$ cat src/rtl/cam_pkg.sv
// Shared types and constants for the camera sensor emulator: FSM states,
// pixel byte values, default timing and a counter-width helper.
package cam_pkg;

  typedef enum logic {
    ST_IDLE,
    ST_FRAME
  } state_t;

  localparam logic [7:0] BYTE0_VAL = 8'h80;
  localparam logic [7:0] BAR0_VAL  = 8'h20;
  localparam logic [7:0] BAR1_VAL  = 8'h60;
  localparam logic [7:0] BAR2_VAL  = 8'hA0;
  localparam logic [7:0] BAR3_VAL  = 8'hE0;

  localparam int DEF_H_ACTIVE    = 640;
  localparam int DEF_H_TOTAL     = 784;
  localparam int DEF_V_ACTIVE    = 480;
  localparam int DEF_V_TOTAL     = 510;
  localparam int DEF_VSYNC_LINES = 3;
  localparam int DEF_V_BP        = 17;

  // Width of a counter spanning 0..n-1, never narrower than one bit.
  function automatic int cnt_width(input int n);
    return (n > 1) ? $clog2(n) : 1;
  endfunction

  function automatic logic [7:0] bar_value(input logic [1:0] band);
    case (band)
      2'd0: return BAR0_VAL;
      2'd1: return BAR1_VAL;
      2'd2: return BAR2_VAL;
      2'd3: return BAR3_VAL;
    endcase
  endfunction

endpackage

$ cat src/rtl/cam_sensor_emu_if.sv
// Video bus between the emulated sensor (master) and its consumer (slave).
interface cam_sensor_emu_if;

  logic       enable;
  logic       pclk;
  logic       v_sync;
  logic       h_ref;
  logic [7:0] data_out;
  logic       frame_done;
  logic [7:0] frame_cnt;

  modport master (
    input  enable,
    output pclk, v_sync, h_ref, data_out, frame_done, frame_cnt
  );

  modport slave (
    output enable,
    input  pclk, v_sync, h_ref, data_out, frame_done, frame_cnt
  );

endinterface

$ cat src/rtl/cam_timing_cnt.sv
// Byte-slot and line counters for one frame; exposes the slot that will be
// shown after the current edge plus the end-of-frame wrap flag.
module cam_timing_cnt
  import cam_pkg::*;
#(
  parameter int  H_TOTAL = DEF_H_TOTAL,
  parameter int  V_TOTAL = DEF_V_TOTAL,
  localparam int BW      = cnt_width(2 * H_TOTAL),
  localparam int LW      = cnt_width(V_TOTAL)
) (
  input  logic          clk_25,
  input  logic          reset_n,
  input  logic          clear,
  input  logic          advance,
  output logic [BW-1:0] nxt_byte,
  output logic [LW-1:0] nxt_line,
  output logic          line_wrap
);

  logic [BW-1:0] byte_cnt;
  logic [LW-1:0] line_cnt;
  logic          byte_wrap;

  assign byte_wrap = advance && (byte_cnt == BW'(2 * H_TOTAL - 1));
  assign line_wrap = byte_wrap && (line_cnt == LW'(V_TOTAL - 1));

  always_comb begin
    nxt_byte = byte_cnt;
    nxt_line = line_cnt;
    if (clear) begin
      nxt_byte = '0;
      nxt_line = '0;
    end else if (advance) begin
      nxt_byte = byte_wrap ? '0 : byte_cnt + BW'(1);
      if (byte_wrap)
        nxt_line = line_wrap ? '0 : line_cnt + LW'(1);
    end
  end

  always_ff @(posedge clk_25 or negedge reset_n) begin
    if (!reset_n) begin
      byte_cnt <= '0;
      line_cnt <= '0;
    end else begin
      byte_cnt <= nxt_byte;
      line_cnt <= nxt_line;
    end
  end

endmodule

$ cat src/rtl/cam_sensor_emu.sv
// Camera sensor emulator: pclk = clk_25/2, DVP-style v_sync/h_ref/data_out.
// Define CAM_EMU_TESTBAR_EN to send vertical colour bars instead of an x ramp.
module cam_sensor_emu
  import cam_pkg::*;
#(
  parameter int H_ACTIVE    = DEF_H_ACTIVE,
  parameter int H_TOTAL     = DEF_H_TOTAL,
  parameter int V_ACTIVE    = DEF_V_ACTIVE,
  parameter int V_TOTAL     = DEF_V_TOTAL,
  parameter int VSYNC_LINES = DEF_VSYNC_LINES,
  parameter int V_BP        = DEF_V_BP
) (
  input logic              clk_25,
  input logic              reset_n,
  cam_sensor_emu_if.master bus
);

  localparam int BW = cnt_width(2 * H_TOTAL);
  localparam int LW = cnt_width(V_TOTAL);

  state_t        state, nxt_state;
  logic          advance, line_wrap, run_next;
  logic          nxt_vsync, nxt_href;
  logic [BW-1:0] nxt_byte;
  logic [LW-1:0] nxt_line;
  logic [31:0]   byte_i, line_i;
  logic [7:0]    byte1, nxt_data;

  // Slots advance on the clk_25 edge where pclk falls.
  assign advance = (state == ST_FRAME) && bus.pclk;

  cam_timing_cnt #(
    .H_TOTAL (H_TOTAL),
    .V_TOTAL (V_TOTAL)
  ) u_cnt (
    .clk_25    (clk_25),
    .reset_n   (reset_n),
    .clear     (state == ST_IDLE),
    .advance   (advance),
    .nxt_byte  (nxt_byte),
    .nxt_line  (nxt_line),
    .line_wrap (line_wrap)
  );

  always_ff @(posedge clk_25 or negedge reset_n) begin
    if (!reset_n) state <= ST_IDLE;
    else          state <= nxt_state;
  end

  always_comb begin
    nxt_state = state;
    case (state)
      ST_IDLE:  if (bus.enable) nxt_state = ST_FRAME;
      ST_FRAME: if (line_wrap && !bus.enable) nxt_state = ST_IDLE;
      default:  nxt_state = ST_IDLE;
    endcase
  end

  // Decode the slot that becomes visible after this edge; between slot
  // advances the decode is unchanged, so registering every cycle is safe.
  always_comb begin
    byte_i    = 32'(nxt_byte);
    line_i    = 32'(nxt_line);
    run_next  = (nxt_state == ST_FRAME);
    nxt_vsync = run_next && (line_i < VSYNC_LINES);
    nxt_href  = run_next
                && (line_i >= VSYNC_LINES + V_BP)
                && (line_i <  VSYNC_LINES + V_BP + V_ACTIVE)
                && (byte_i <  2 * H_ACTIVE);
`ifdef CAM_EMU_TESTBAR_EN
    byte1 = bar_value(2'(((byte_i >> 1) * 4) / H_ACTIVE));
`else
    byte1 = 8'(byte_i >> 1);
`endif
    nxt_data = 8'h00;
    if (nxt_href)
      nxt_data = byte_i[0] ? byte1 : BYTE0_VAL;
  end

  always_ff @(posedge clk_25 or negedge reset_n) begin
    if (!reset_n) begin
      bus.pclk       <= 1'b0;
      bus.v_sync     <= 1'b0;
      bus.h_ref      <= 1'b0;
      bus.data_out   <= 8'h00;
      bus.frame_done <= 1'b0;
      bus.frame_cnt  <= 8'h00;
    end else begin
      bus.pclk       <= (state == ST_FRAME && nxt_state == ST_FRAME) ? ~bus.pclk : 1'b0;
      bus.v_sync     <= nxt_vsync;
      bus.h_ref      <= nxt_href;
      bus.data_out   <= nxt_data;
      bus.frame_done <= line_wrap;
      bus.frame_cnt  <= bus.frame_cnt + 8'(line_wrap);
    end
  end

endmodule

$ cat src/flat_wrapper.sv
// flat-port wrapper written by rule: the top's interface ports become plain ports
module cam_sensor_emu_flat import cam_pkg::*;
#(
  parameter int H_ACTIVE    = DEF_H_ACTIVE,
  parameter int H_TOTAL     = DEF_H_TOTAL,
  parameter int V_ACTIVE    = DEF_V_ACTIVE,
  parameter int V_TOTAL     = DEF_V_TOTAL,
  parameter int VSYNC_LINES = DEF_VSYNC_LINES,
  parameter int V_BP        = DEF_V_BP
)
  (clk_25, reset_n, bus_enable, bus_pclk, bus_v_sync, bus_h_ref, bus_data_out, bus_frame_done, bus_frame_cnt);
  cam_sensor_emu_if bus_i ();
  input logic clk_25;
  input logic reset_n;
  input wire logic [$bits(bus_i.enable)-1:0] bus_enable;
  output wire logic [$bits(bus_i.pclk)-1:0] bus_pclk;
  output wire logic [$bits(bus_i.v_sync)-1:0] bus_v_sync;
  output wire logic [$bits(bus_i.h_ref)-1:0] bus_h_ref;
  output wire logic [$bits(bus_i.data_out)-1:0] bus_data_out;
  output wire logic [$bits(bus_i.frame_done)-1:0] bus_frame_done;
  output wire logic [$bits(bus_i.frame_cnt)-1:0] bus_frame_cnt;
  assign bus_i.enable = bus_enable;
  assign bus_pclk = bus_i.pclk;
  assign bus_v_sync = bus_i.v_sync;
  assign bus_h_ref = bus_i.h_ref;
  assign bus_data_out = bus_i.data_out;
  assign bus_frame_done = bus_i.frame_done;
  assign bus_frame_cnt = bus_i.frame_cnt;
  cam_sensor_emu #(.H_ACTIVE(H_ACTIVE), .H_TOTAL(H_TOTAL), .V_ACTIVE(V_ACTIVE), .V_TOTAL(V_TOTAL), .VSYNC_LINES(VSYNC_LINES), .V_BP(V_BP)) u_core (.clk_25(clk_25), .reset_n(reset_n), .bus(bus_i));
endmodule
$ cat config.mk
export PLATFORM = asap7
export DESIGN_NAME = cam_sensor_emu_flat
export DESIGN_NICKNAME = d
export VERILOG_FILES = /design/src/rtl/cam_pkg.sv /design/src/rtl/cam_sensor_emu_if.sv /design/src/rtl/cam_timing_cnt.sv /design/src/rtl/cam_sensor_emu.sv /design/src/flat_wrapper.sv
export SDC_FILE = /design/constraint.sdc
export NUM_CORES = 1
export LEC_CHECK = 0
export ABC_CLOCK_PERIOD_IN_PS = 340
export BUFFER_PORTS_ARGS = -buffer_cell BUFx2_ASAP7_75t_R
export CORE_MARGIN = 2.5
export CORE_UTILIZATION = 49
export CORNER = BC
export DETAILED_ROUTE_END_ITERATION = 10
export PLACE_DENSITY = 0.7
export RECOVER_POWER = 100
export SLEW_MARGIN = 10
export SYNTH_ARGS = -nofsm -noshare
export SYNTH_HDL_FRONTEND = slang
export SYNTH_SLANG_ARGS = --single-unit
$ cat constraint.sdc
# times in ps, capacitances in fF
create_clock -name clk_25 -period 340 [get_ports clk_25]
set_input_delay 68 -clock clk_25 [delete_from_list [all_inputs] [get_ports clk_25]]
set_output_delay 68 -clock clk_25 [all_outputs]
set_load 0.5 [all_outputs]
### Yosys cells after proc, flatten, opt, wreduce, memory -nomap -nowiden

Index checks and enable logic that the tools add are counted.

* add/sub/neg operators: 3
* $lt $le $gt $ge: 4
* equality and inequality tests: 2
* multiplexer cells: 13
* bitwise gates (word level): 2
* reduce and logical (&&, ||, !) cells: 10

Operators with widths (count)
* $mux 9: 4
* $mux 11: 3
* $mux 8: 2
* $add 11x1->11 const B: 1
* $eq 11x11->1 const B: 1
* $lt 11x11->1 const B: 1
* $add 9x1->9 const B: 1
* $eq 9x9->1 const B: 1
* $ge 9x5->1 const B: 1
* $logic_and 1x1->1: 9
* $lt 9x2->1 const B: 1
* $lt 9x9->1 const B: 1
* $add 8x1->8: 1
* $mux 1: 3
* $not 1->1: 2
* $pmux 1 s2: 1
* $logic_not 1->1: 1

* bits in registers: 41
* word-level logic and storage cells: 43

### Longest topological paths before layout

Gate-level depths: netlist of run 1.

* depth in word-level cells: 12
* gate-level depth with buffers: 10
* gate-level depth less buffers: 7

### Modules after synthesis

A second synthesis of run 1 with hierarchy kept.

* cells, all modules: 237
* area total of the unflattened synthesis: 34.073 um^2

By module, submodules not included
* cam_timing_cnt: times used 1, cells each 151, area each 20.908 um^2
* cam_sensor_emu: times used 1, cells each 86, area each 13.166 um^2

### Worst setup path before layout of run 1

No wires, ideal clock.

* kind: register -> register
* start point: register, netlist name u_core.bus.pclk
* end point: register, netlist name u_core.bus.data_out[0]
* library setup time: 14.9 ps
* arrival: 257.6 ps
* setup slack: 67.5 ps
* cell stages (with the launch flop): 10
* path buffers: 2
* period minus slack after synthesis: 272.5 ps
* path through: DFFASRHQNx1 -> BUFx6f -> OR5x1 -> OR3x2 -> OR4x1 -> OR3x1 -> INVx1 -> OR5x2 -> BUFx6f -> AND4x2

* word-level cells in the longest chain between the ends: 12

Ends and longest elaborated chain
* $logic_and 1x1->1 *: RTL line cam_sensor_emu.sv:30 `assign advance = (state == ST_FRAME) && bus.pclk;`
* $logic_and 1x1->1: RTL line cam_timing_cnt.sv:24 `assign byte_wrap = advance && (byte_cnt == BW'(2 * H_TOTAL - 1));`
* $logic_and 1x1->1: RTL line cam_timing_cnt.sv:25 `assign line_wrap = byte_wrap && (line_cnt == LW'(V_TOTAL - 1));`
* $mux 9: RTL line cam_timing_cnt.sv:36 `nxt_line = line_wrap ? '0 : line_cnt + LW'(1);`
* $mux 9: RTL line cam_timing_cnt.sv:35 `if (byte_wrap)`
* $mux 9: RTL line cam_timing_cnt.sv:33 `end else if (advance) begin`
* $mux 9: RTL line cam_timing_cnt.sv:30 `if (clear) begin`
* $ge 9x5->1: RTL line cam_sensor_emu.sv:67 `&& (line_i >= VSYNC_LINES + V_BP)`
* $logic_and 1x1->1: RTL line cam_sensor_emu.sv:67
* $logic_and 1x1->1: RTL line cam_sensor_emu.sv:68 `&& (line_i < VSYNC_LINES + V_BP + V_ACTIVE)`
* $logic_and 1x1->1: RTL line cam_sensor_emu.sv:69 `&& (byte_i < 2 * H_ACTIVE);`
* $mux 8 *: RTL line cam_sensor_emu.sv:76 `if (nxt_href)`
* via u_core.nxt_data[0]: RTL line cam_sensor_emu.sv:27 `logic [7:0] byte1, nxt_data;`

Mark *: on every way through the listed nets, which the timed path passes. The rest lies on a longest branch.

### Worst setup path after layout of run 1

* start point: register, netlist name u_core.bus.pclk
* end point: register, netlist name u_core.bus.data_out[5]

* word-level cells in the longest chain between the ends: 12

Ends and longest elaborated chain (RTL line)
* $logic_and 1x1->1 *: cam_sensor_emu.sv:30
* $logic_and 1x1->1: cam_timing_cnt.sv:24
* $logic_and 1x1->1: cam_timing_cnt.sv:25
* $mux 9: cam_timing_cnt.sv:36
* $mux 9: cam_timing_cnt.sv:35
* $mux 9: cam_timing_cnt.sv:33
* $mux 9: cam_timing_cnt.sv:30
* $ge 9x5->1: cam_sensor_emu.sv:67
* $logic_and 1x1->1: cam_sensor_emu.sv:67
* $logic_and 1x1->1: cam_sensor_emu.sv:68
* $logic_and 1x1->1: cam_sensor_emu.sv:69
* $mux 8 *: cam_sensor_emu.sv:76
* via u_core.nxt_data[5]: cam_sensor_emu.sv:27

Marked as above.

==> flow_metrics.env, run 1 <==
export IMPL_rows=28
export IMPL_path_class="register to register"
export IMPL_die_h_um=13.0
export IMPL_slew_violations=0
export IMPL_max_freq_ghz=3.28
export IMPL_status="finished, final reports clean"
export IMPL_finalSetupTns_ps=0
export IMPL_synth_ff_type="DFFASRHQNx1"
export IMPL_syn_cell_area_um2=31.0
export IMPL_clk_pin_slew_ps=30
export IMPL_rsz0062_at_grt="false"
export IMPL_hold_viol_final=0
export IMPL_avgSynthCellArea_um2=0.153
export IMPL_h_tree_depth=2
export IMPL_die_width_um=13.0
export IMPL_routabilityCongestion=0.559
export IMPL_min_delay_path_depth=2
export IMPL_syn2layout_area_growth_pct=16.0
export IMPL_post_cts_resized=0
export IMPL_drc=0
export IMPL_via_per_inst=6.26
export IMPL_crit_end="u_core.bus.data_out[5]$_DFF_PN0_"
export IMPL_setup_viol=0
export IMPL_pre_cts_ws_ps=57.4
export IMPL_slew_limit_headroom_pct=57.5
export IMPL_ir_worst_vdd_v=0.00279
export IMPL_ctsHoldBuffers=0
export IMPL_end_kind="register"
export IMPL_clockBufferDepth=2
export IMPL_pwr_density_cell_nw_per_um2=9390
export IMPL_finalCritPeriodShare_pct=89.6
export IMPL_crit_fanout=9
export IMPL_min_path_type="input pin to register"
export IMPL_skew_ps=4.04
export IMPL_ys_seq_elements=41
export IMPL_critPathArrivalTime_ps=331
export IMPL_initial_core_util_pct=52.0
export IMPL_most_common_layout_cells="41 x DFFASRHQNx1, 41 x TIEHIx1, 32 x INVx1"
export IMPL_setup_ws_ps=35.5
export IMPL_clockRootBuffer="BUFx2"
export IMPL_grt_pass1_vias=1830
export IMPL_placedCellCount=316
export IMPL_portBuffers=22
export IMPL_core_area_um2=59.6
export IMPL_grt_pass1_wl_um=881
export IMPL_period_minus_slack_ps=304
export IMPL_clock_sinks=41
export IMPL_dieArea_um2=168
export IMPL_drv_cap=0
export IMPL_synth_cell_types=33
export IMPL_fin_cells=324
export IMPL_cts_tree="built"
export IMPL_dp_hpwl_um=420
export IMPL_worstMarginPinSlew_ps=136
export IMPL_cp_start_kind="register"
export IMPL_regToRegSetupSlack_ps=36
export IMPL_cts_buffers=5
export IMPL_synth_warnings=1
export IMPL_yosysSeqAreaShare_pct=50.1
export IMPL_vias=2027
export IMPL_drtPass1Iterations=2
export IMPL_clkLatencyLatePin_ps=41
export IMPL_ant_nets=0
export IMPL_postCtsSetupBuffers=0
export IMPL_overflow=0
export IMPL_utilization_pct=60.3
export IMPL_worstRegToRegCells=7
export IMPL_crit_start="u_core.bus.pclk$_DFF_PN0_"
export IMPL_critical_path_required_ps=367
export IMPL_finalNetCount=270
export IMPL_r2r_end="u_core.bus.data_out[5]$_DFF_PN0_"
export IMPL_p_leak_nw=16.4
export IMPL_ioPinCount=23
export IMPL_wl_um=549
export IMPL_async_reset_ff_share_pct=100
export IMPL_avgRoutedWirePerCell_um=1.69
export IMPL_grt_max_degree=42
export IMPL_r2r_start="u_core.bus.pclk$_DFF_PN0_"
export IMPL_grt_usage_pct=4.05
export IMPL_antenna_cells_inserted=0
export IMPL_synthCells=203
export IMPL_drive_gt1_share_pct=26.5
export IMPL_dr_first_iter_drc_count=84
[state kept, by name, indices dropped and copies added, names as in the netlist]
name                   flops
u_core.bus.data_out        8
u_core.bus.frame_cnt       8
u_core.bus.frame_done      1
u_core.bus.h_ref           1
u_core.bus.pclk            1
u_core.bus.v_sync          1
u_core.state               1
u_core.u_cnt.byte_cnt     11
u_core.u_cnt.line_cnt      9
[area by class of cell]
class | count | area (µm²)
clock buffer | 6 | 0.437
clock inverter | 2 | 0.175
fill | 336 | 23.6
inverter | 32 | 1.40
multi-input combinational | 123 | 13.3
sequential | 41 | 15.5
tap | 56 | 1.63
tie | 41 | 1.79
timing repair buffer | 23 | 1.68
[worst min path at each step]
stage	startpoint	to	slack [ps]
after global routing	bus_enable	u_core.state$_DFF_PN0_	37
after floorplan	u_core.u_cnt.byte_cnt[2]$_DFF_PN0_	u_core.u_cnt.byte_cnt[2]$_DFF_PN0_	50
after CTS	bus_enable	u_core.state$_DFF_PN0_	39
after detailed placement	u_core.bus.frame_cnt[7]$_DFF_PN0_	u_core.bus.frame_cnt[7]$_DFF_PN0_	52
after global placement	u_core.bus.frame_cnt[7]$_DFF_PN0_	u_core.bus.frame_cnt[7]$_DFF_PN0_	52
final	bus_enable	u_core.state$_DFF_PN0_	40
[cell usage after synthesis (5+ instances only)]
cell type | count | area [µm²]
AND2x2 | 9 | 0.787
AND3x1 | 12 | 1.05
AND4x2 | 7 | 0.816
AND5x1 | 5 | 0.583
DFFASRHQNx1 | 41 | 15.5
INVx1 | 32 | 1.40
NAND2x1 | 10 | 0.875
NOR2x1 | 16 | 1.40
OR3x1 | 10 | 0.875
OR4x1 | 9 | 0.919
OR5x1 | 6 | 0.700
XNOR2x2 | 10 | 1.60
[cells by family (layout without fill, tap and decap cells)]
logic type,Yosys count,in the layout,synth area share (%)
flip-flops,41,41,50.1
AO/OA/AOI/OAI,17,17,6.96
XOR/XNOR,15,15,7.81
AND/OR/NAND/NOR,91,91,28.3
buffers and inverters,38,63,6.68
other,1,41,0.141
[critical path, cell delays in order, from the launching register on]
cell	delay, ps
DFFASRHQNx1	65
OR5x1	46
OR3x1	35
OR4x1	41
OR3x1	29
INVx1	8
OR5x1	33
AND4x2	32
[where the power goes]
part           internal, mW  leakage [nW]  switching (mW)
clock network        0.0280         0.391          0.0628
registers             0.140          4.28          0.0246
logic                0.0407          11.8          0.0415
[metrics by stage]
| stage | area (µm²) | hold slack [ps] | total power [mW] |
|---|---|---|---|
| after floorplan | 32.7 | 49.9 | 0.237 |
| after global placement | 35.4 | 51.9 | 0.249 |
| after detailed placement | 35.4 | 51.9 | 0.250 |
| after CTS | 36.0 | 38.9 | 0.338 |
| after global routing | 36.0 | 37.0 | 0.349 |
| final | 36.0 | 40.3 | 0.338 |
[layer usage]
metal | GRT usage [%] | share of wire [%] | wire, µm
M2 | 8.87 | 37 | 205
M3 | 7.98 | 51 | 280
M4 | 1.31 | 7.3 | 40
M5 | 1.55 | 4.0 | 22
M6 | 0 | 0 | 0
M7 | 0 | 0 | 0
No activity file was read; power rests on OpenSTA's default activity.
==> inputs of run 2 (changes only) <==
ABC_AREA = 1   (was not set)
PLACE_DENSITY = 0.69   (was 0.7)
RECOVER_POWER = 25   (was 100)
==> run 2 against run 1 <==
Net effect: clock skew down 0.29 ps; cell count grew 20%; hold slack lost 0.14 ps; highest routed layer unchanged.
==> flow_metrics.env, run 2 <==
export IMPL_status="finished, final reports clean"
export IMPL_clockPowerShare_pct=26.9
export IMPL_finalSetupTns_ps=0
export IMPL_skew_ps=3.75
export IMPL_rsz0062_at_grt="false"
export IMPL_path_delay_family="simple AND/OR/NAND/NOR gates"
export IMPL_die_width_um=13.5
export IMPL_reg_top3="u_core.u_cnt.byte_cnt x11, u_core.u_cnt.line_cnt x9"
export IMPL_h_tree_depth=2
export IMPL_power_frac_comb_pct=29.0
export IMPL_most_common_layout_cells="48 x INVx1, 44 x NOR2x1, 41 x DFFASRHQNx1, 41 x TIEHIx1, 39 x NAND2x1"
export IMPL_avgRoutedWirePerCell_um=1.45
export IMPL_min_path_type="input pin to register"
export IMPL_yosysSeqAreaShare_pct=43.6
export IMPL_avgSynthCellArea_um2=0.136
export IMPL_pre_cts_ws_ps=51.1
export IMPL_rows=30
export IMPL_synth_ff_type="DFFASRHQNx1"
export IMPL_cts_buffers=5
export IMPL_slowest_stage="DFFASRHQNx1"
export IMPL_dp_hpwl_um=454
export IMPL_synthCells=262
export IMPL_post_cts_resized=0
export IMPL_cp_start_kind="register"
export IMPL_ctsHoldBuffers=0
export IMPL_max_freq_ghz=3.41
export IMPL_ant_nets=0
export IMPL_die_h_um=13.5
export IMPL_syn_cell_area_um2=35.6
export IMPL_dr_first_iter_drc_count=51
export IMPL_grt_pass1_vias=2027
export IMPL_synth_top_cells_by_count="48 x INVx1, 44 x NOR2x1, 41 x DFFASRHQNx1"
export IMPL_synth_cell_types=25
export IMPL_dieArea_um2=183
export IMPL_top_layer="M5"
export IMPL_grt_pass1_wl_um=971
export IMPL_worstRegToRegCells=13
export IMPL_antenna_cells_inserted=0
export IMPL_switchingPower_uw=146
export IMPL_crit_fanout=9
export IMPL_setup_viol=0
export IMPL_slew_limit_headroom_pct=58.1
export IMPL_finalCritPeriodShare_pct=86.2
export IMPL_drive_gt1_share_pct=17.4
export IMPL_period_minus_slack_ps=293
export IMPL_m2_length_um=238
export IMPL_setup_ws_ps=46.9
export IMPL_largest_register_ffs=11
export IMPL_ys_seq_elements=41
export IMPL_clkLatencyLatePin_ps=40
export IMPL_portBuffers=22
export IMPL_clk_pin_slew_ps=27
export IMPL_ioPinCount=23
export IMPL_cts_tree="built"
export IMPL_crit_end="u_core.bus.data_out[7]$_DFF_PN0_"
export IMPL_cp_depth=13
export IMPL_routabilityCongestion=0.539
export IMPL_r2r_end="u_core.bus.data_out[7]$_DFF_PN0_"
export IMPL_clock_sinks=41
export IMPL_initial_core_util_pct=51.9
export IMPL_final_common_cell="INVx1"
export IMPL_max_stage_delay_ps=58
export IMPL_grt_usage_pct=4.08
export IMPL_synth_top_cell_area_share_pct=43.6
export IMPL_postCtsSetupBuffers=0
export IMPL_via_per_inst=5.50
export IMPL_crit_start="u_core.bus.pclk$_DFF_PN0_"
export IMPL_ir_worst_vdd_v=0.00275
export IMPL_critPathArrivalTime_ps=320
export IMPL_wl_m3_um=274
export IMPL_overflow=0
export IMPL_path_buf_inv=2
export IMPL_async_reset_ff_share_pct=100
export IMPL_synth_top_area_cell="DFFASRHQNx1"
export IMPL_path_cells="NOR2x2 > NAND3x2 > NOR2x2 > BUFx3 > NAND2x1 > NOR2x1 > OAI21x1 > INVx2 > NAND2x1 > NOR2x1 > NOR2x1 > OAI21x1 > NOR2x1"
export IMPL_regToRegSetupSlack_ps=47
export IMPL_grt_max_degree=42
export IMPL_core_area_um2=68.7
export IMPL_vias=2135
export IMPL_hp_start="bus_enable"
export IMPL_hold_viol_final=0
export IMPL_synthTopCellsByArea="DFFASRHQNx1 44%, NOR2x1 11%, NAND2x1 9.6%, INVx1 5.9%, NAND3x1 5.4%"
export IMPL_drc=0
export IMPL_utilization_pct=59.7
export IMPL_synth_warnings=1
export IMPL_finalNetCount=330
export IMPL_worstMarginPinSlew_ps=134
export IMPL_path_class="register to register"
export IMPL_drtPass1Iterations=2
export IMPL_drv_cap=0
export IMPL_critical_path_required_ps=366
export IMPL_top_register="u_core.u_cnt.byte_cnt"
export IMPL_seq_power_share_pct=44.1
export IMPL_crit_top_cell="NOR2x1"
export IMPL_p_int_uw=217
export IMPL_pwr_density_cell_nw_per_um2=8850
export IMPL_finalPower_uw=363
export IMPL_wl_m4_um=37
export IMPL_clockBufferDepth=2
export IMPL_p_leak_nw=18.8
export IMPL_wl_um=563
export IMPL_synthMostInstantiatedCell="INVx1"
export IMPL_slew_violations=0
export IMPL_clockRootBuffer="BUFx2"
export IMPL_r2r_start="u_core.bus.pclk$_DFF_PN0_"
export IMPL_switching_share_pct=40.3
export IMPL_syn2layout_area_growth_pct=15.2
export IMPL_end_kind="register"
-- run 2: worst min-delay path by stage --
stage                     depth (start not counted)  slack, ps                           endpoint
after floorplan                                   1         50  u_core.bus.frame_cnt[7]$_DFF_PN0_
after global placement                            1         51  u_core.bus.frame_cnt[7]$_DFF_PN0_
after detailed placement                          1         52  u_core.bus.frame_cnt[7]$_DFF_PN0_
after CTS                                         2         39             u_core.state$_DFF_PN0_
after global routing                              2         37             u_core.state$_DFF_PN0_
final                                             2         40             u_core.state$_DFF_PN0_
-- run 2: metal layers --
metal	global-route usage [%]	up-vias
M2	9.61	1169
M7	0	-
M1	-	879
M3	7.90	66
M6	0	0
M5	0.958	0
M4	1.33	21
-- run 2: cell families (layout without fill, tap and decap cells) --
kind of cell           after synthesis  in the layout  share of synthesized area [%]
other                                1             41                          0.123
AND/OR/NAND/NOR                    119            119                           33.6
buffers and inverters               59             85                           8.27
XOR/XNOR                             7              7                           3.15
flip-flops                          41             41                           43.6
AO/OA/AOI/OAI                       35             35                           11.2
-- run 2: power by group through the flow --
stage                     combinational (mW)  sequential [mW]  clock [mW]
after global routing                   0.112            0.162       0.105
final                                  0.105            0.160      0.0976
after CTS                              0.106            0.160       0.100
after detailed placement               0.105            0.164           0
after global placement                 0.105            0.164           0
after floorplan                       0.0997            0.162           0
-- run 2: layout make-up --
| type | count | area (µm²) |
|---|---|---|
| tie | 41 | 1.79 |
| sequential | 41 | 15.5 |
| multi-input combinational | 161 | 17.1 |
| clock inverter | 1 | 0.0729 |
| fill | 399 | 27.6 |
| inverter | 53 | 2.39 |
| tap | 60 | 1.75 |
| clock buffer | 7 | 0.612 |
| timing repair buffer | 24 | 1.78 |
-- run 2: worst reg2reg max path, delay by kind of cell (launching register included) --
kind	cells	stage delay [ps]
AO/OA/AOI/OAI	2	44
AND/OR/NAND/NOR	9	142
buffers and inverters	2	36
flip-flops	1	58
-- run 2: stage by stage --
step                      instances  hold WS (ps)  instance area, µm²
after CTS                       388          39.0                41.0
final                           388          40.1                41.0
after detailed placement        380          52.4                40.3
after global placement          380          51.3                40.3
after floorplan                 302          50.0                37.4
after global routing            388          36.9                41.0
